<file path="src/rtl/pc_pkg.sv">
// Shared types and default widths for the program-counter / jump-table unit.
package pc_pkg;

  localparam int PC_W          = 12;
  localparam int N_ENTRIES_DEF = 16;
  localparam int RS_DEPTH_DEF  = 4;

  // One jump-table entry; off is a PC-relative offset unless abs is set.
  typedef struct packed {
    logic            valid;
    logic [PC_W-1:0] src;
    logic [PC_W-1:0] off;
    logic            abs;
  } jt_entry_t;

  typedef enum logic [1:0] {
    SEL_HOLD,
    SEL_INC,
    SEL_TGT,
    SEL_POP
  } pc_sel_t;

endpackage

</file>
<file path="src/rtl/pc_jump_unit_if.sv">
// Control/table/status bundle between the decode-control block and pc_jump_unit.
interface pc_jump_unit_if
  import pc_pkg::*;
#(
  parameter int D     = PC_W,
  parameter int IDX_W = 4
);

  // Handshake: there is no valid/ready pair. Every input is level-sampled on
  // each rising clk edge and consumed in that cycle unless stall or done
  // suppresses it; table writes are accepted on every edge with tbl_we high.
  logic             stall;
  logic             jump;
  logic             call;
  logic             ret;
  logic             tbl_we;
  logic [IDX_W-1:0] tbl_idx;
  logic [D-1:0]     tbl_src;
  logic [D-1:0]     tbl_off;
  logic             tbl_abs;

  logic [D-1:0]     pc;
  logic             hit;
  logic             done;
  logic             miss_err;
  logic             rs_err;
  pc_sel_t          sel;

  modport master (
    output stall, jump, call, ret,
    output tbl_we, tbl_idx, tbl_src, tbl_off, tbl_abs,
    input  pc, hit, done, miss_err, rs_err, sel
  );

  modport slave (
    input  stall, jump, call, ret,
    input  tbl_we, tbl_idx, tbl_src, tbl_off, tbl_abs,
    output pc, hit, done, miss_err, rs_err, sel
  );

endinterface

</file>
<file path="src/rtl/return_stack.sv">
// LIFO of return addresses with a registered fill pointer; push and pop are
// never requested together by the owning unit.
module return_stack #(
  parameter int RS_DEPTH = 4,
  parameter int D        = 12
) (
  input  logic         clk,
  input  logic         reset_n,
  input  logic         push,
  input  logic         pop,
  input  logic [D-1:0] push_data,
  output logic [D-1:0] top,
  output logic         full,
  output logic         empty
);

  localparam int PTR_W = $clog2(RS_DEPTH + 1);
  localparam int IDX_W = (RS_DEPTH > 1) ? $clog2(RS_DEPTH) : 1;

  logic [D-1:0]     mem [RS_DEPTH];
  logic [PTR_W-1:0] ptr;
  logic [PTR_W-1:0] ptr_m1;

  assign ptr_m1 = ptr - PTR_W'(1);
  assign full   = (ptr == PTR_W'(RS_DEPTH));
  assign empty  = (ptr == '0);
  assign top    = mem[ptr_m1[IDX_W-1:0]];

  always_ff @(posedge clk) begin
    if (!reset_n) begin
      ptr <= '0;
    end else if (push && !full) begin
      ptr <= ptr + PTR_W'(1);
    end else if (pop && !empty) begin
      ptr <= ptr_m1;
    end
  end

  // Storage is not reset; a push in a reset cycle is simply not committed.
  always_ff @(posedge clk) begin
    if (reset_n && push && !full) begin
      mem[ptr[IDX_W-1:0]] <= push_data;
    end
  end

endmodule

</file>
<file path="src/rtl/pc_jump_unit.sv">
// Registered PC with a run-time jump table, call/return stack, stall and
// sticky program-end / error flags.
module pc_jump_unit
  import pc_pkg::*;
#(
  parameter int           D         = PC_W,
  parameter int           N_ENTRIES = N_ENTRIES_DEF,
  parameter int           RS_DEPTH  = RS_DEPTH_DEF,
  parameter logic [D-1:0] LAST_ADDR = 12'hFFF
) (
  input  logic           clk,
  input  logic           reset_n,
  pc_jump_unit_if.slave  bus
);

  // Table entries use the pc_pkg width, so D is expected to equal PC_W.
  jt_entry_t    jt_q [N_ENTRIES];

  logic [D-1:0] pc_q;
  logic [D-1:0] pc_d;
  logic [D-1:0] pc_inc;
  logic [D-1:0] tgt;
  logic         done_q;
  logic         miss_q;
  logic         rs_q;

  logic         hit_c;
  logic [D-1:0] m_off;
  logic         m_abs;

  pc_sel_t      sel;
  logic         push;
  logic         pop;
  logic         miss_set;
  logic         rs_set;
  logic         done_set;

  logic [D-1:0] rs_top;
  logic         rs_full;
  logic         rs_empty;

  always_ff @(posedge clk) begin
    if (!reset_n) begin
      for (int i = 0; i < N_ENTRIES; i++) begin
        jt_q[i].valid <= 1'b0;
      end
    end else if (bus.tbl_we) begin
      jt_q[bus.tbl_idx] <= '{valid: 1'b1, src: bus.tbl_src,
                             off: bus.tbl_off, abs: bus.tbl_abs};
    end
  end

  // Scan from the top down so the lowest matching index is the one kept.
  always_comb begin
    hit_c = 1'b0;
    m_off = '0;
    m_abs = 1'b0;
    for (int i = N_ENTRIES - 1; i >= 0; i--) begin
      if (jt_q[i].valid && (jt_q[i].src == pc_q)) begin
        hit_c = 1'b1;
        m_off = jt_q[i].off;
        m_abs = jt_q[i].abs;
      end
    end
  end

  assign pc_inc = pc_q + D'(1);
  assign tgt    = m_abs ? m_off : (pc_q + m_off);

  always_comb begin
    sel      = SEL_INC;
    push     = 1'b0;
    pop      = 1'b0;
    miss_set = 1'b0;
    rs_set   = 1'b0;
    done_set = 1'b0;
    if (done_q || bus.stall) begin
      sel = SEL_HOLD;
    end else if (pc_q == LAST_ADDR) begin
      sel      = SEL_HOLD;
      done_set = 1'b1;
    end else if (bus.ret) begin
      if (rs_empty) begin
        rs_set = 1'b1;
      end else begin
        sel = SEL_POP;
        pop = 1'b1;
      end
    end else if (bus.call) begin
      if (hit_c) begin
        sel = SEL_TGT;
        if (rs_full) rs_set = 1'b1;
        else         push   = 1'b1;
      end else begin
        miss_set = 1'b1;
      end
    end else if (bus.jump) begin
      if (hit_c) sel      = SEL_TGT;
      else       miss_set = 1'b1;
    end
  end

  always_comb begin
    pc_d = pc_q;
    case (sel)
      SEL_HOLD: pc_d = pc_q;
      SEL_INC:  pc_d = pc_inc;
      SEL_TGT:  pc_d = tgt;
      SEL_POP:  pc_d = rs_top;
      default:  pc_d = pc_q;
    endcase
  end

  always_ff @(posedge clk) begin
    if (!reset_n) begin
      pc_q   <= '0;
      done_q <= 1'b0;
      miss_q <= 1'b0;
      rs_q   <= 1'b0;
    end else begin
      pc_q   <= pc_d;
      done_q <= done_q | done_set;
      miss_q <= miss_q | miss_set;
      rs_q   <= rs_q | rs_set;
    end
  end

  return_stack #(
    .RS_DEPTH (RS_DEPTH),
    .D        (D)
  ) u_rs (
    .clk       (clk),
    .reset_n   (reset_n),
    .push      (push),
    .pop       (pop),
    .push_data (pc_inc),
    .top       (rs_top),
    .full      (rs_full),
    .empty     (rs_empty)
  );

  assign bus.pc       = pc_q;
  assign bus.hit      = hit_c;
  assign bus.done     = done_q;
  assign bus.miss_err = miss_q;
  assign bus.rs_err   = rs_q;
  assign bus.sel      = sel;

endmodule
</file>
<file path="src/flat_wrapper.sv">
// flat-port wrapper written by rule: the top's interface ports become plain ports
module pc_jump_unit_flat import pc_pkg::*;
#(
  parameter int           D         = PC_W,
  parameter int           N_ENTRIES = N_ENTRIES_DEF,
  parameter int           RS_DEPTH  = RS_DEPTH_DEF,
  parameter logic [D-1:0] LAST_ADDR = 12'hFFF
)
  (clk, reset_n, bus_stall, bus_jump, bus_call, bus_ret, bus_tbl_we, bus_tbl_idx, bus_tbl_src, bus_tbl_off, bus_tbl_abs, bus_pc, bus_hit, bus_done, bus_miss_err, bus_rs_err, bus_sel);
  pc_jump_unit_if #(.D(D)) bus_i ();
  input  logic clk;
  input  logic reset_n;
  input wire logic [$bits(bus_i.stall)-1:0] bus_stall;
  input wire logic [$bits(bus_i.jump)-1:0] bus_jump;
  input wire logic [$bits(bus_i.call)-1:0] bus_call;
  input wire logic [$bits(bus_i.ret)-1:0] bus_ret;
  input wire logic [$bits(bus_i.tbl_we)-1:0] bus_tbl_we;
  input wire logic [$bits(bus_i.tbl_idx)-1:0] bus_tbl_idx;
  input wire logic [$bits(bus_i.tbl_src)-1:0] bus_tbl_src;
  input wire logic [$bits(bus_i.tbl_off)-1:0] bus_tbl_off;
  input wire logic [$bits(bus_i.tbl_abs)-1:0] bus_tbl_abs;
  output wire logic [$bits(bus_i.pc)-1:0] bus_pc;
  output wire logic [$bits(bus_i.hit)-1:0] bus_hit;
  output wire logic [$bits(bus_i.done)-1:0] bus_done;
  output wire logic [$bits(bus_i.miss_err)-1:0] bus_miss_err;
  output wire logic [$bits(bus_i.rs_err)-1:0] bus_rs_err;
  output wire logic [$bits(bus_i.sel)-1:0] bus_sel;
  assign bus_i.stall = bus_stall;
  assign bus_i.jump = bus_jump;
  assign bus_i.call = bus_call;
  assign bus_i.ret = bus_ret;
  assign bus_i.tbl_we = bus_tbl_we;
  assign bus_i.tbl_idx = bus_tbl_idx;
  assign bus_i.tbl_src = bus_tbl_src;
  assign bus_i.tbl_off = bus_tbl_off;
  assign bus_i.tbl_abs = bus_tbl_abs;
  assign bus_pc = bus_i.pc;
  assign bus_hit = bus_i.hit;
  assign bus_done = bus_i.done;
  assign bus_miss_err = bus_i.miss_err;
  assign bus_rs_err = bus_i.rs_err;
  assign bus_sel = bus_i.sel;
  pc_jump_unit #(.D(D), .N_ENTRIES(N_ENTRIES), .RS_DEPTH(RS_DEPTH), .LAST_ADDR(LAST_ADDR)) u_core (.clk(clk), .reset_n(reset_n), .bus(bus_i));
endmodule
</file>
<file path="config.mk">
export PLATFORM = asap7
export DESIGN_NAME = pc_jump_unit_flat
export DESIGN_NICKNAME = d
export VERILOG_FILES = /design/src/rtl/pc_pkg.sv /design/src/rtl/pc_jump_unit_if.sv /design/src/rtl/return_stack.sv /design/src/rtl/pc_jump_unit.sv /design/src/flat_wrapper.sv
export SDC_FILE = /design/constraint.sdc
export NUM_CORES = 1
export LEC_CHECK = 0
export ABC_AREA = 1
export BUFFER_PORTS_ARGS = -buffer_cell BUFx4_ASAP7_75t_R
export CORE_MARGIN = 2.5
export CORE_UTILIZATION = 29
export CORNER = WC
export CTS_CLUSTER_SIZE = 14
export DETAILED_ROUTE_END_ITERATION = 6
export GPL_ROUTABILITY_DRIVEN = 0
export PLACE_DENSITY = 0.5
export SLEW_MARGIN = 20
export SYNTH_ARGS = -nofsm -noshare
export SYNTH_HDL_FRONTEND = slang
export SYNTH_HIERARCHICAL = 1
export SYNTH_MINIMUM_KEEP_SIZE = 0
export SYNTH_SLANG_ARGS = --single-unit
</file>
<file path="constraint.sdc">
# times in ps, capacitances in fF
create_clock -name clk -period 766 [get_ports clk]
set_input_delay 153.2 -clock clk [delete_from_list [all_inputs] [get_ports clk]]
set_output_delay 153.2 -clock clk [all_outputs]
set_load 5 [all_outputs]
</file>
<file path="asap7_excerpts/config.mk">
# Some lines of asap7/config.mk
# A value set with ?= is a default, which the design's own settings replace.
export DONT_USE_CELLS          = *x1p*_ASAP7* *xp*_ASAP7*
export DONT_USE_CELLS          += SDF* ICG*
export MIN_ROUTING_LAYER       ?= M2
export MIN_CLK_ROUTING_LAYER   ?= M4
export MAX_ROUTING_LAYER       ?= M7
</file>
<file path="asap7_excerpts/tech.lef">
# Some lines of asap7/lef/asap7_tech_1x_201209.lef
LAYER M1
  TYPE ROUTING ;
  DIRECTION VERTICAL ;
  PITCH 0.036 ;
  WIDTH 0.018 ;
END M1
LAYER M2
  TYPE ROUTING ;
  DIRECTION HORIZONTAL ;
  WIDTH 0.018 ;
  PITCH 0.045 0.036 ;
END M2
LAYER M3
  TYPE ROUTING ;
  DIRECTION VERTICAL ;
  PITCH 0.036 ;
  WIDTH 0.018 ;
END M3
LAYER M4
  TYPE ROUTING ;
  DIRECTION HORIZONTAL ;
  PITCH 0.048 ;
  WIDTH 0.024 ;
END M4
LAYER M5
  TYPE ROUTING ;
  DIRECTION VERTICAL ;
  PITCH 0.048 ;
  WIDTH 0.024 ;
END M5
LAYER M6
  TYPE ROUTING ;
  DIRECTION HORIZONTAL ;
  PITCH 0.064 ;
  WIDTH 0.032 ;
END M6
LAYER M7
  TYPE ROUTING ;
  DIRECTION VERTICAL ;
  PITCH 0.064 ;
  WIDTH 0.032 ;
  TYPE ROUTING ;
  DIRECTION VERTICAL ;
END M7
# Some lines of asap7/lef/asap7sc7p5t_28_R_1x_220121a.lef
SITE asap7sc7p5t
  CLASS CORE ;
  SIZE 0.054 BY 0.270 ;
END asap7sc7p5t
</file>
<file path="asap7_excerpts/setRC.tcl">
# Some lines of asap7/setRC.tcl
# Resistance in kohm and capacitance in fF, per um of wire. Final timing uses extracted values instead.
set_layer_rc -layer M2 -resistance 4.62311E-02 -capacitance 1.84542E-01
set_layer_rc -layer M3 -resistance 3.63251E-02 -capacitance 1.53955E-01
set_layer_rc -layer M4 -resistance 2.03083E-02 -capacitance 1.89434E-01
set_layer_rc -layer M5 -resistance 1.93005E-02 -capacitance 1.71593E-01
set_layer_rc -layer M6 -resistance 1.18619E-02 -capacitance 1.76146E-01
set_layer_rc -layer M7 -resistance 1.25311E-02 -capacitance 1.47030E-01
set_wire_rc -signal -resistance 3.23151E-02 -capacitance 1.73323E-01
set_wire_rc -clock -resistance 5.13971E-02 -capacitance 1.44549E-01
</file>
<file path="asap7_excerpts/cells.lib">
/* Excerpt of the cell library that the flow read, with its values unchanged. It holds, for a
   selection of cell families, the type with the most instances after synthesis (run 1). It also
   covers part of the worst setup path after layout (run 1). Delay tables are given for some arcs of
   that path, cut to the rows and columns near its slews and loads. The other tables are samples,
   cut to their first index points. Units and nominal conditions, the same in each file, are given
   once. Other cells, attributes and tables are omitted. */
/* asap7/lib/NLDM/asap7sc7p5t_AO_RVT_SS_nldm_211120.lib.gz */
library (asap7sc7p5t_AO_RVT_SS_nldm_211120) {
  delay_model : table_lookup;
  capacitive_load_unit (1,ff);
  leakage_power_unit : "1pW";
  time_unit : "1ps";
  voltage_unit : "1V";
  nom_temperature : 100;
  nom_voltage : 0.63;
  operating_conditions (PVT_0P63V_100C) {
    process : 1;
    temperature : 100;
    voltage : 0.63;
  }
  lu_table_template (delay_template_7x7_x1) {
    variable_1 : input_net_transition;
    variable_2 : total_output_net_capacitance;
  }
  power_lut_template (power_template_7x7_x1) {
    variable_1 : input_transition_time;
    variable_2 : total_output_net_capacitance;
  }
  cell (AO21x1_ASAP7_75t_R) {
    area : 0.08748;
    leakage_power () {
      value : 1595.57;
    }
    pin (Y) {
      direction : output;
      function : "(A1 * A2) + (B)";
      internal_power () {
        related_pin : "B";
        when : "(!A1 * !A2)";
        rise_power (power_template_7x7_x1) {
          index_1 ("5, 10, 20");
          index_2 ("0.72, 1.44");
          values ( \
            "0.0825674, 0.085276", \
            "0.0801757, 0.0829891", \
            "0.0757783, 0.0782676" \
          );
        }
      }
    }
    pin (A1) {
      direction : input;
      capacitance : 0.514506;
      rise_capacitance : 0.514506;
      fall_capacitance : 0.50706;
    }
    pin (A2) {
      direction : input;
      capacitance : 0.528252;
      rise_capacitance : 0.528014;
      fall_capacitance : 0.528252;
    }
    pin (B) {
      direction : input;
      capacitance : 0.529141;
      rise_capacitance : 0.525341;
      fall_capacitance : 0.529141;
    }
  }
  cell (AO21x2_ASAP7_75t_R) {
    area : 0.10206;
    pin (Y) {
      direction : output;
      function : "(A1 * A2) + (B)";
      timing () {
        related_pin : "A2";
        timing_sense : positive_unate;
        timing_type : combinational;
        cell_fall (delay_template_7x7_x1) {
          index_1 ("10, 20");
          index_2 ("1.44, 2.88");
          values ( \
            "37.0867, 42.363", \
            "39.8211, 45.1128" \
          );
        }
      }
    }
    pin (A1) {
      direction : input;
      capacitance : 0.514953;
      rise_capacitance : 0.514953;
      fall_capacitance : 0.508024;
    }
    pin (A2) {
      direction : input;
      capacitance : 0.529686;
      rise_capacitance : 0.529686;
      fall_capacitance : 0.529582;
    }
    pin (B) {
      direction : input;
      capacitance : 0.530288;
      rise_capacitance : 0.526534;
      fall_capacitance : 0.530288;
    }
  }
}
/* asap7/lib/NLDM/asap7sc7p5t_INVBUF_RVT_SS_nldm_220122.lib.gz */
library (asap7sc7p5t_INVBUF_RVT_SS_nldm_211120) {
  lu_table_template (delay_template_7x7_x1) {
    variable_1 : input_net_transition;
    variable_2 : total_output_net_capacitance;
  }
  cell (BUFx6f_ASAP7_75t_R) {
    area : 0.1458;
    pin (Y) {
      direction : output;
      function : "A";
      timing () {
        related_pin : "A";
        timing_sense : positive_unate;
        timing_type : combinational;
        cell_fall (delay_template_7x7_x1) {
          index_1 ("10, 20, 40, 80, 160");
          index_2 ("2.88, 5.76, 11.52, 23.04");
          values ( \
            "25.3251, 28.6431, 34.2268, 44.2316", \
            "28.8082, 32.1925, 37.8381, 47.8333", \
            "35.6888, 39.0962, 44.7122, 54.6717", \
            "45.8207, 49.4843, 55.4354, 65.6246", \
            "59.1864, 63.2342, 69.599, 80.1976" \
          );
        }
      }
    }
    pin (A) {
      direction : input;
      capacitance : 1.11924;
      rise_capacitance : 1.11924;
      fall_capacitance : 1.11802;
    }
  }
  cell (INVx1_ASAP7_75t_R) {
    area : 0.04374;
    leakage_power () {
      value : 707.158;
    }
    pin (Y) {
      direction : output;
      function : "!A";
    }
    pin (A) {
      direction : input;
      capacitance : 0.578766;
      rise_capacitance : 0.578766;
      fall_capacitance : 0.578112;
    }
  }
}
/* asap7/lib/NLDM/asap7sc7p5t_SEQ_RVT_SS_nldm_220123.lib */
library (asap7sc7p5t_SEQ_RVT_SS_nldm_220123) {
  lu_table_template (delay_template_7x7) {
    variable_1 : input_net_transition;
    variable_2 : total_output_net_capacitance;
  }
  power_lut_template (passive_power_template_7x1) {
    variable_1 : input_transition_time;
  }
  cell (DFFHQNx1_ASAP7_75t_R) {
    area : 0.2916;
    leakage_power () {
      value : 3148.24;
    }
    pin (QN) {
      direction : output;
      function : "IQN";
    }
    pin (CLK) {
      direction : input;
      capacitance : 0.446638;
      rise_capacitance : 0.446567;
      fall_capacitance : 0.446638;
      internal_power () {
        when : "(!D * !QN)";
        fall_power (passive_power_template_7x1) {
          index_1 ("5, 10");
          values ( \
            "0.451302, 0.449199" \
          );
        }
      }
    }
    pin (D) {
      direction : input;
      capacitance : 0.524726;
      rise_capacitance : 0.524726;
      fall_capacitance : 0.518657;
    }
    ff (IQN,IQNN) {
      clocked_on : "CLK";
      next_state : "!D";
    }
  }
  cell (DFFHQNx2_ASAP7_75t_R) {
    area : 0.30618;
    pin (QN) {
      direction : output;
      function : "IQN";
      timing () {
        related_pin : "CLK";
        timing_sense : non_unate;
        timing_type : rising_edge;
        cell_fall (delay_template_7x7) {
          index_1 ("20, 40");
          index_2 ("2.88, 5.76, 11.52, 23.04");
          values ( \
            "102.521, 117.31, 138.436, 171.917", \
            "109.42, 124.205, 145.336, 178.826" \
          );
        }
      }
    }
    pin (CLK) {
      direction : input;
      capacitance : 0.44817;
      rise_capacitance : 0.44817;
      fall_capacitance : 0.446599;
    }
    pin (D) {
      direction : input;
      capacitance : 0.52508;
      rise_capacitance : 0.52508;
      fall_capacitance : 0.519063;
    }
    ff (IQN,IQNN) {
      clocked_on : "CLK";
      next_state : "!D";
    }
  }
}
/* asap7/lib/NLDM/asap7sc7p5t_SIMPLE_RVT_SS_nldm_211120.lib.gz */
library (asap7sc7p5t_SIMPLE_RVT_SS_nldm_211120) {
  lu_table_template (delay_template_7x7_x1) {
    variable_1 : input_net_transition;
    variable_2 : total_output_net_capacitance;
  }
  cell (NOR2x1_ASAP7_75t_R) {
    area : 0.08748;
    leakage_power () {
      value : 1352.53;
    }
    pin (Y) {
      direction : output;
      function : "(!A * !B)";
    }
    pin (A) {
      direction : input;
      capacitance : 0.940205;
      rise_capacitance : 0.913092;
      fall_capacitance : 0.940205;
    }
    pin (B) {
      direction : input;
      capacitance : 0.955654;
      rise_capacitance : 0.955654;
      fall_capacitance : 0.953931;
    }
  }
  cell (OR4x1_ASAP7_75t_R) {
    area : 0.10206;
    pin (Y) {
      direction : output;
      function : "(A) + (B) + (C) + (D)";
      timing () {
        related_pin : "D";
        timing_sense : positive_unate;
        timing_type : combinational;
        cell_fall (delay_template_7x7_x1) {
          index_1 ("5, 10");
          index_2 ("0.72, 1.44");
          values ( \
            "56.8821, 63.1783", \
            "57.9101, 64.2198" \
          );
        }
      }
    }
    pin (A) {
      direction : input;
      capacitance : 0.553988;
      rise_capacitance : 0.553988;
      fall_capacitance : 0.55117;
    }
    pin (B) {
      direction : input;
      capacitance : 0.50988;
      rise_capacitance : 0.503481;
      fall_capacitance : 0.50988;
    }
    pin (C) {
      direction : input;
      capacitance : 0.505853;
      rise_capacitance : 0.497947;
      fall_capacitance : 0.505853;
    }
    pin (D) {
      direction : input;
      capacitance : 0.524946;
      rise_capacitance : 0.515291;
      fall_capacitance : 0.524946;
    }
  }
}
</file>
Use of the excerpt's cells after synthesis (run 1)

Cells by type:

| cell                          | count | area of all instances (µm²) |
|---|---|---|
| AO21x1                        | 588   | 51.438 |
| NOR2x1                        | 553   | 48.376 |
| DFFHQNx1                      | 482   | 140.551 |
| INVx1                         | 214   | 9.360 |
| BUFx6f                        | 24    | 3.499 |
| OR4x1                         | 6     | 0.612 |
| types not in the excerpt (38) | 1019  | 111.683 |
| total                         | 2886  | 365.521 |

Cell delays on the worst setup path of the routed design (run 1)

Extracted parasitics: loads include the wires, and delays are computed at the effective capacitance, not at the whole load.

Path kind: flip-flop to output port
Launch clock arrival: 140.8 ps

Arc by arc:

| cell     | timing arc | edge in and out | wire delay to the input (ps) | input transition (ps) | fanout | load (fF) | cell delay (ps) |
|---|---|---|---|---|---|---|---|
| DFFHQNx2 | CLK->QN    | rise->fall      | 0.0                          | 21.9                  | 3      | 5.98      | 117.6 |
| BUFx6f   | A->Y       | fall->fall      | 3.3                          | 68.6                  | 4      | 4.51      | 44.6 |
| XOR2x2   | A->Y       | fall->rise      | 1.3                          | 18.3                  | 1      | 1.89      | 53.7 |
| NOR2x1   | B->Y       | rise->fall      | 0.4                          | 23.3                  | 2      | 1.57      | 20.9 |
| NAND2x1  | B->Y       | fall->rise      | 0.2                          | 24.7                  | 1      | 1.10      | 21.5 |
| NOR2x1   | B->Y       | rise->fall      | 0.1                          | 28.4                  | 2      | 3.39      | 31.6 |
| NAND2x2  | A->Y       | fall->rise      | 1.0                          | 47.3                  | 2      | 2.81      | 34.0 |
| BUFx6f   | A->Y       | rise->rise      | 0.7                          | 37.4                  | 2      | 1.75      | 30.3 |
| BUFx6f   | A->Y       | rise->rise      | 0.1                          | 11.3                  | 2      | 2.09      | 21.8 |
| INVx2    | A->Y       | rise->fall      | 0.4                          | 11.4                  | 1      | 0.62      | 7.9 |
| OR4x1    | D->Y       | fall->fall      | 0.0                          | 6.1                   | 1      | 0.57      | 55.8 |
| OR4x1    | A->Y       | fall->fall      | 0.0                          | 20.3                  | 1      | 0.69      | 52.2 |
| OR5x1    | A->Y       | fall->fall      | 0.1                          | 21.6                  | 1      | 1.40      | 67.8 |
| BUFx6f   | A->Y       | fall->fall      | 0.2                          | 33.7                  | 2      | 6.99      | 36.4 |
| AND2x4   | B->Y       | fall->fall      | 4.8                          | 25.8                  | 2      | 2.98      | 34.5 |
| AO21x2   | A2->Y      | fall->fall      | 0.4                          | 15.5                  | 1      | 1.24      | 37.8 |
| BUFx6f   | A->Y       | fall->fall      | 0.1                          | 17.9                  | 1      | 5.34      | 30.6 |

Arrival: 853.6 ps
Required time: 612.8 ps
Setup slack: -240.8 ps

==> impl_metrics.ini, run 1 <==
[run_status]
outcome = finished, violations left
violations = setup timing

[logic_synthesis]
syn_area_um2 = 366
syn_inst = 2886
synth_top_area_share_pct = 38.5
async_flop_share_pct = 0
yosysTopAreaCell = DFFHQNx1
synth.yosys.warnings = 34
yosysUniqueCellTypes = 44
synth_area_per_cell_um2 = 0.127
yosysSeqAreaShare_pct = 38.5
syn_nets = 2922
synth.area.top_cells = DFFHQNx1, AO21x1, NOR2x1
synth_top_flop_cell = DFFHQNx1
synth_seq_cells = 482

[finish]
post-route-util_pct = 34.5
fin_nets = 3361
fin_area_um2 = 429
diodes = 0
drive_gt1_share_pct = 30.2
final_cells = 3666
syn_to_final_growth_pct = 17.2

[clock_tree]
clk_latency_ps = 141
postCtsHoldBufs = 0
tritoncts = done
clkSlewWorstSetupHoldPaths_ps = 22
clock-sinks = 482
cts_buffers = 40
clockBufferDepth = 3
htreeDepth = 2
cts_root_buf = BUFx8

[timing]
fin_ws_ps = -241
setup_tns_ps = -10840
slew_headroom_pct = 31.8
drv_slew = 0
finalWorstPathRequiredPeriod_ps = 1007
rsz0062_at_grt = true
hold_viol = 0
period_share_pct = 131
fmaxAchievable_mhz = 993
worst_hold_slack_ps = 63.9
setup_viol = 68
fin_skew_ps = 17.3
worst_pin_slew_ps = 218

[routing]
drt-total-wl_mm = 9.77
vias_per_cell = 7.03
routed-wl-m3_mm = 4.59
drtIter0Drc = 573
drc = 0
firstDrtPassIters = 4
vias = 25800
wl_per_cell_um = 2.67
m2_length_mm = 4.43
route.m4.wl_um = 496
ant_nets = 0

[grt]
grt_max_degree = 52
use_m4_pct = 0.973
grtUsageTotal_pct = 6.92
use_m3_pct = 13.8
grt_pass1_wl_mm = 14.1
m2_usage_pct = 17.3
grt_remaining_overflow = 0
grt_pass1_vias = 22700
top_usage_layer = M2

[die]
dieArea_um2 = 1640
initial_utilization_pct = 29.4
num_rows = 130
io_pins = 54
die_x_um = 40.5
die_h_um = 40.5
core_area_um2 = 1240

[power]
power_mw = 1.86
power_leakage_nw = 5730
peakVddDrop_v = 0.00153
power.density_nw_per_um2 = 4340

[worst_setup_path]
crit_path_max_fanout = 4
cp_top_family = simple AND/OR/NAND/NOR gates
cp-start-kind = flip-flop
r2r-start = u_core/bus.pc[11]
crit_slowest_cell = DFFHQNx2
worst-path-buf-inv = 6
critPathMostFrequentCell = BUFx6f
rrSetupSlack_ps = -228
path_cells = BUFx6f, XOR2x2, NOR2x1, NAND2x1, NOR2x1, NAND2x2, BUFx6f, BUFx6f, INVx2, OR4x1, OR4x1, OR5x1, BUFx6f, AND2x4, AO21x2, BUFx6f
crit_type = flip-flop to output pin
worst_path_largest_cell_delay_ps = 118
reg2reg_depth = 25
worstPathArrival_ps = 854
worstSetupEndpointType = output pin
rr_endpoint = u_core/bus.pc[4]
required_ps = 613

[worst_hold_path]
hold_class = input pin to flip-flop
holdPathEnd = u_core/u_rs/ptr[0]
worstHoldPathCells = 3
worstHoldStart = reset_n

[placed_design]
io_buffers = 53
dp.cells = 3534
placed_cell_area_um2 = 402
place_hpwl_mm = 6.83
pre_cts_slack_ps = -183

[flow_run]
drv_cap = 0
-- where the power goes --
| group | internal, mW | switching, mW | total (mW) |
|---|---|---|---|
| registers | 0.790 | 0.0934 | 0.884 |
| logic | 0.271 | 0.183 | 0.458 |
| clock network | 0.292 | 0.225 | 0.517 |
-- flip-flops by register name, indices dropped and copies added, names as in the netlist --
name	flops
u_core/u_rs/mem	48
u_core/jt_q	416
u_core/bus.miss_err	1
u_core/u_rs/ptr	3
u_core/bus.done	1
u_core/bus.pc	12
u_core/bus.rs_err	1
-- tightest hold or removal path, stage by stage --
cell and delay (ps):
BUFx4 43, OAI21x1 14, AOI21x1 11
-- repair_timing --
item                                    in CTS  in global routing
setup buffers                               42                 16
hold endpoints to repair                     0                  0
resized for setup                           56                 40
cloned                                       7                  0
pin swaps                                   31                 20
endpoints found under the setup margin      68                 68
-- routing by layer --
metal  vias to the layer above  share of wire [%]
M5                           2                2.6
M6                           0                  0
M2                       14300                 45
M3                         919                 47
M4                         143                5.1
M1                       10400                  -
M7                           -                  0
-- layout make-up --
| type | count | area, um^2 |
|---|---|---|
| fillers | 5853 | 815 |
| multi-input cells | 1960 | 198 |
| flip-flops and latches | 482 | 141 |
| repair buffers | 600 | 54.7 |
| clock buffers | 55 | 13.7 |
| inverters | 241 | 11.3 |
| well taps | 326 | 9.51 |
| clock inverters | 2 | 0.481 |
-- cells in the mapped netlist, types with 28 or more instances --
cell	instances
AND2x2	28
AND3x1	55
AO21x1	588
AOI21x1	94
BUFx2	152
DFFHQNx1	482
INVx1	214
NAND2x1	116
NOR2x1	553
OA21x2	56
OAI21x1	77
OR2x2	41
OR3x1	42
XNOR2x2	40
XOR2x2	44
-- cells by family after synthesis --
group,Yosys count,synth area share (%)
XOR/XNOR,88,3.88
buffers and inverters,449,8.28
AND/OR/NAND/NOR,946,24.1
AO/OA/AOI/OAI,921,25.3
flip-flops,482,38.5
-- how the worst max path moves through the flow --
stage | from | to | slack, ps | depth (start not counted)
after global placement | u_core/bus.pc[2] | u_core/bus.pc[4] | -183 | 25
after global routing | u_core/bus.pc[0] | bus_sel[1] | -268 | 16
after detailed placement | u_core/bus.pc[2] | u_core/bus.pc[8] | -183 | 26
after CTS | u_core/bus.pc[11] | bus_sel[1] | -244 | 17
after floorplan | u_core/bus.pc[0] | u_core/bus.pc[11] | -106 | 30
final | u_core/bus.pc[0] | bus_sel[1] | -241 | 16
-- cell usage in the layout (no fill, tap or decap), drive strengths merged --
cell and count:
AOI211 2, OAI21 77, NAND2 135, OR2 41, AOI21 94, AOI22 24
OA22 5, OAI22 8, OA21 56, OA211 18, AND4 14, DFFHQN 482
AO22 27, AND2 36, XOR2 45, AOI221 13, AND3 57, AND5 18
AO221 9, CKINVDC 1, OR4 6, OR5 3, NOR2 566, NAND3 20
AO21 588, OR3 43, NOR3 12, BUF 655, INV 242, XNOR2 43
Power figures use the tool's default switching activity.
==> run 2: changes to the inputs <==
- CTS_BUF_LIST: not set -> BUFx2_ASAP7_75t_R BUFx4_ASAP7_75t_R BUFx8_ASAP7_75t_R
==> run 2 against run 1 <==
The flow still finishes with violations (setup timing); sequential power about the same; first-iteration DRC count rose by 14%; hold slack improved by 7.4 ps; non-clock buffer count grew 10; sequential share of layout area fell by 0.29 points; clock skew decreased by 5.7 ps; worst setup slack gained 12 ps; critical endpoint unchanged; largest cell class unchanged.
==> impl_metrics.ini, run 2 (same netlist as run 1, synthesis figures left out) <==
[grt]
grt_pass1_vias = 22900
grt_remaining_overflow = 0
grt_max_degree = 52
grt_pass1_wl_mm = 14.2
grtUsageTotal_pct = 7.00

[timing]
worst_pin_slew_ps = 223
setup_viol = 68
hold_viol = 0
fin_skew_ps = 11.6
fmaxAchievable_mhz = 1010
drv_slew = 0
rsz0062_at_grt = true
fin_ws_ps = -229
period_share_pct = 130
finalWorstPathRequiredPeriod_ps = 995
slew_headroom_pct = 30.4

[routing]
wl_per_cell_um = 2.64
drtIter0Drc = 653
drt-total-wl_mm = 9.84
drc = 0
firstDrtPassIters = 6
vias_per_cell = 6.98
ant_nets = 0
vias = 26000

[placed_design]
pre_cts_slack_ps = -183
io_buffers = 53
place_hpwl_mm = 6.83

[die]
die_h_um = 40.5
dieArea_um2 = 1640
initial_utilization_pct = 29.4
io_pins = 54
num_rows = 130
die_x_um = 40.5
core_area_um2 = 1240

[worst_setup_path]
crit_type = flip-flop to output pin
cp-start-kind = flip-flop
crit_path_max_fanout = 4
worstSetupEndpointType = output pin
worstPathArrival_ps = 842
required_ps = 613

[clock_tree]
cts_buffers = 66
clock-sinks = 482
htreeDepth = 3
cts_root_buf = BUFx8
postCtsHoldBufs = 0
clockBufferDepth = 3
clk_latency_ps = 133
clkSlewWorstSetupHoldPaths_ps = 22
tritoncts = done

[finish]
syn_to_final_growth_pct = 18.3
final_common_cell = AO21x1
post-route-util_pct = 34.8
diodes = 0
final_cell_mix = AO21x1, NOR2x1, DFFHQNx1
largest_reg_flops = 416
fin_nets = 3397
largest-register = u_core/jt_q
drive_gt1_share_pct = 31.6

[power]
peakVddDrop_v = 0.00127
power_leakage_nw = 5780
power.density_nw_per_um2 = 4340

[run_status]
violations = setup timing
outcome = finished, violations left

[flow_run]
drv_cap = 0

[worst_hold_path]
hold_class = input pin to flip-flop
[run 2: cell types whose count changed in the layout (fill, tap and decap cells not counted), moves of 2 or more]
cell / delta
BUFx8: +81
BUFx16f: -37
BUFx6f: +8
BUFx2: +6
INVx4: +5
INVx2: +4
BUFx5: -2
INVx3: +2
[run 2: routing by layer]
metal	track usage [%]	up-vias	routed length (um)
M7	0	-	0
M6	0	2	0
M5	1.55	4	301
M4	1.37	177	507
M3	13.7	976	4590
M2	17.3	14400	4440
M1	-	10500	-
[run 2: critical path, cell delays in order (launching register included)]
cell and delay (ps):
DFFHQNx2 117, BUFx6f 44, XOR2x2 53, NOR2x1 21, NAND2x1 22, NOR2x1 31
NAND2x2 34, BUFx6f 30, BUFx6f 22, INVx2 8, OR4x1 56, OR4x1 52
OR5x1 68, BUFx6f 37, AND2x4 34, AO21x2 38, BUFx6f 31
[run 2: stage by stage]
step	power (mW)	TNS (ps)	cell area [um^2]	std cells	hold WS [ps]
floorplan	1.24	-3533	369	2886	76.3
global placement	1.35	-10277	402	3534	79.3
detailed placement	1.35	-10140	402	3534	79.7
CTS	1.88	-8244	426	3695	59.6
global route	1.94	-11912	432	3729	56.6
finish	1.88	-10415	432	3729	71.3
[run 2: worst paths after layout]
path | endpoint | depth (start not counted) | slack [ps] | start
max | bus_sel[1] | 16 | -229 | u_core/bus.pc[0]
max reg2reg | u_core/bus.pc[11] | 32 | -208 | u_core/bus.pc[0]
min | u_core/u_rs/ptr[0] | 3 | 71 | reset_n
min reg2reg | u_core/bus.miss_err | 1 | 81 | u_core/bus.miss_err
[run 2: final cells by class]
cell class                 instances  area (um^2)
timing repair buffer             610         55.7
tap                              326         9.51
sequential                       482          141
inverter                         241         11.4
multi-input combinational       1960          198
clock inverter                    10        0.714
fill                            5859          811
clock buffer                     100         16.1
[run 2: timing repair]
| action | CTS | global route |
|---|---|---|
| endpoints found under the setup margin | 68 | 68 |
| pin swaps | 35 | 34 |
| gates cloned | 8 | 0 |
| setup buffers | 43 | 25 |
| endpoints found under the hold margin | 0 | 0 |
| resized for setup | 67 | 54 |
[run 2: where the power goes]
| group | switching (mW) | leakage, nW | internal, mW |
|---|---|---|---|
| clock | 0.223 | 307 | 0.313 |
| combinational | 0.183 | 3950 | 0.271 |
| sequential | 0.0937 | 1520 | 0.787 |
| total | 0.500 | 5780 | 1.37 |
==> run 3: changes to the inputs <==
- SKIP_LAST_GASP: not set -> 1
==> run 3 against run 2 <==
The run still ends with setup timing unresolved; core utilization barely moved; hold slack improved by 0.082 ps; critical path depth did not move; die area did not move; design area barely moved; worst setup slack got worse by 3.8 ps; clock-buffer cell count did not move; clock skew barely moved; register-to-register slack barely moved; sequential cell count did not move; sequential power barely moved; combinational power barely moved; critical endpoint unchanged.
==> impl_metrics.ini, run 3 (same netlist as run 1, synthesis figures left out) <==
[finish]
fin_nets = 3400
final_cell_mix = AO21x1, NOR2x1, DFFHQNx1
diodes = 0
drive_gt1_share_pct = 31.7
post-route-util_pct = 34.8
final_common_cell = AO21x1
syn_to_final_growth_pct = 18.3
largest-register = u_core/jt_q
largest_reg_flops = 416
final_cells = 3732

[timing]
fmaxAchievable_mhz = 1000
setup_tns_ps = -10595
hold_viol = 0
fin_skew_ps = 11.6
period_share_pct = 130
drv_slew = 0
rsz0062_at_grt = true
finalWorstPathRequiredPeriod_ps = 999
worst_pin_slew_ps = 220
fin_ws_ps = -233
setup_viol = 68
slew_headroom_pct = 31.4

[power]
peakVddDrop_v = 0.00127
p_int_mw = 1.37
power_mw = 1.88
p_sw_uw = 499
power.density_nw_per_um2 = 4340
power_leakage_nw = 5780
p_comb_share_pct = 24.4
p_sw_share_pct = 26.6
clkPwrFrac_pct = 28.6
p_seq_share_pct = 47.0

[worst_setup_path]
crit_start = u_core/bus.pc[0]
path_cells = BUFx6f, XOR2x2, NOR2x1, NAND2x1, NOR2x1, NAND2x2, BUFx6f, BUFx6f, INVx2, OR4x1, OR4x1, OR5x1, BUFx6f, AND2x4, AO21x2, BUFx6f
cp-start-kind = flip-flop
worst-path-buf-inv = 6
required_ps = 613
crit_type = flip-flop to output pin
critPathMostFrequentCell = BUFx6f
cp_top_family = simple AND/OR/NAND/NOR gates
worstPathArrival_ps = 845
worstSetupEndpointType = output pin
worst_path_largest_cell_delay_ps = 118
r2r-start = u_core/bus.pc[0]
crit_slowest_cell = DFFHQNx2
crit_path_max_fanout = 4

[placed_design]
io_buffers = 53
dp.cells = 3534
place_hpwl_mm = 6.83
pre_cts_slack_ps = -183

[die]
die_x_um = 40.5
core_area_um2 = 1240
io_pins = 54
num_rows = 130
dieArea_um2 = 1640
initial_utilization_pct = 29.4
die_h_um = 40.5

[routing]
vias_per_cell = 6.97
vias = 26000
drtIter0Drc = 603
ant_nets = 0
routed-wl-m3_mm = 4.60
route.m4.wl_um = 495
firstDrtPassIters = 4
drc = 0
m2_length_mm = 4.45
wl_per_cell_um = 2.64
drt-total-wl_mm = 9.84

[run_status]
violations = setup timing
outcome = finished, violations left

[flow_run]
drv_cap = 0

[worst_hold_path]
hold_class = input pin to flip-flop
worstHoldStart = reset_n

[clock_tree]
cts_buffers = 66
cts_root_buf = BUFx8
clockBufferDepth = 3
htreeDepth = 3
clk_latency_ps = 133
tritoncts = done
clock-sinks = 482
clkSlewWorstSetupHoldPaths_ps = 23

[grt]
grt_remaining_overflow = 0
grt_pass1_vias = 22900
grt_max_degree = 52
grt_pass1_wl_mm = 14.1
grtUsageTotal_pct = 7.00
[run 3: cell count changes in the layout (fill, tap and decap cells not counted)]
cell	previous run	this run
BUFx2	404	409
BUFx6f	68	65
BUFx3	75	74
BUFx4f	2	4
[run 3: per-layer routing]
metal | vias to the layer above | global-route usage (%)
M1 | 10500 | -
M2 | 14400 | 17.3
M3 | 985 | 13.7
M4 | 173 | 1.37
M5 | 2 | 1.55
M6 | 0 | 0
M7 | - | 0
[run 3: final timing paths]
kind	end	slack, ps	cells past startpoint
max	bus_sel[1]	-233	16
min	u_core/u_rs/ptr[0]	71	3
max reg2reg	u_core/bus.pc[4]	-209	28
min reg2reg	u_core/bus.miss_err	81	1
[run 3: stage by stage]
| step | area, um^2 | hold slack [ps] |
|---|---|---|
| after detailed placement | 402 | 79.7 |
| final | 432 | 71.4 |
| after global placement | 402 | 79.3 |
| after floorplan | 369 | 76.3 |
| after global routing | 432 | 56.6 |
| after CTS | 425 | 59.6 |
[run 3: power groups by stage]
stage                     registers, mW  clock network (mW)  logic, mW
after floorplan                   0.899                   0      0.336
after global placement            0.901                   0      0.448
after detailed placement          0.899                   0      0.450
after CTS                         0.883               0.543      0.456
after global routing              0.891               0.566      0.480
final                             0.883               0.536      0.458
[run 3: final cells by class]
| type | instances | area [um^2] |
|---|---|---|
| fillers | 5862 | 811 |
| inverters | 241 | 11.4 |
| repair buffers | 613 | 55.8 |
| clock inverters | 10 | 0.714 |
| multi-input cells | 1960 | 198 |
| flip-flops and latches | 482 | 141 |
| clock buffers | 100 | 16.1 |
| well taps | 326 | 9.51 |
[run 3: worst reg2reg max path: cells and delay by family, from the launching register on]
kind	cells	stage delay (ps)
buf+inv	7	220
simple gates	9	246
compound gates	11	305
flops	1	118
xor+xnor	1	45
[run 3: timing repair]
action	CTS	global route
hold buffers	0	0
pin swaps	35	36
setup buffers	43	29
cloned	8	0
setup endpoints to repair	68	68
gates resized for setup	62	55
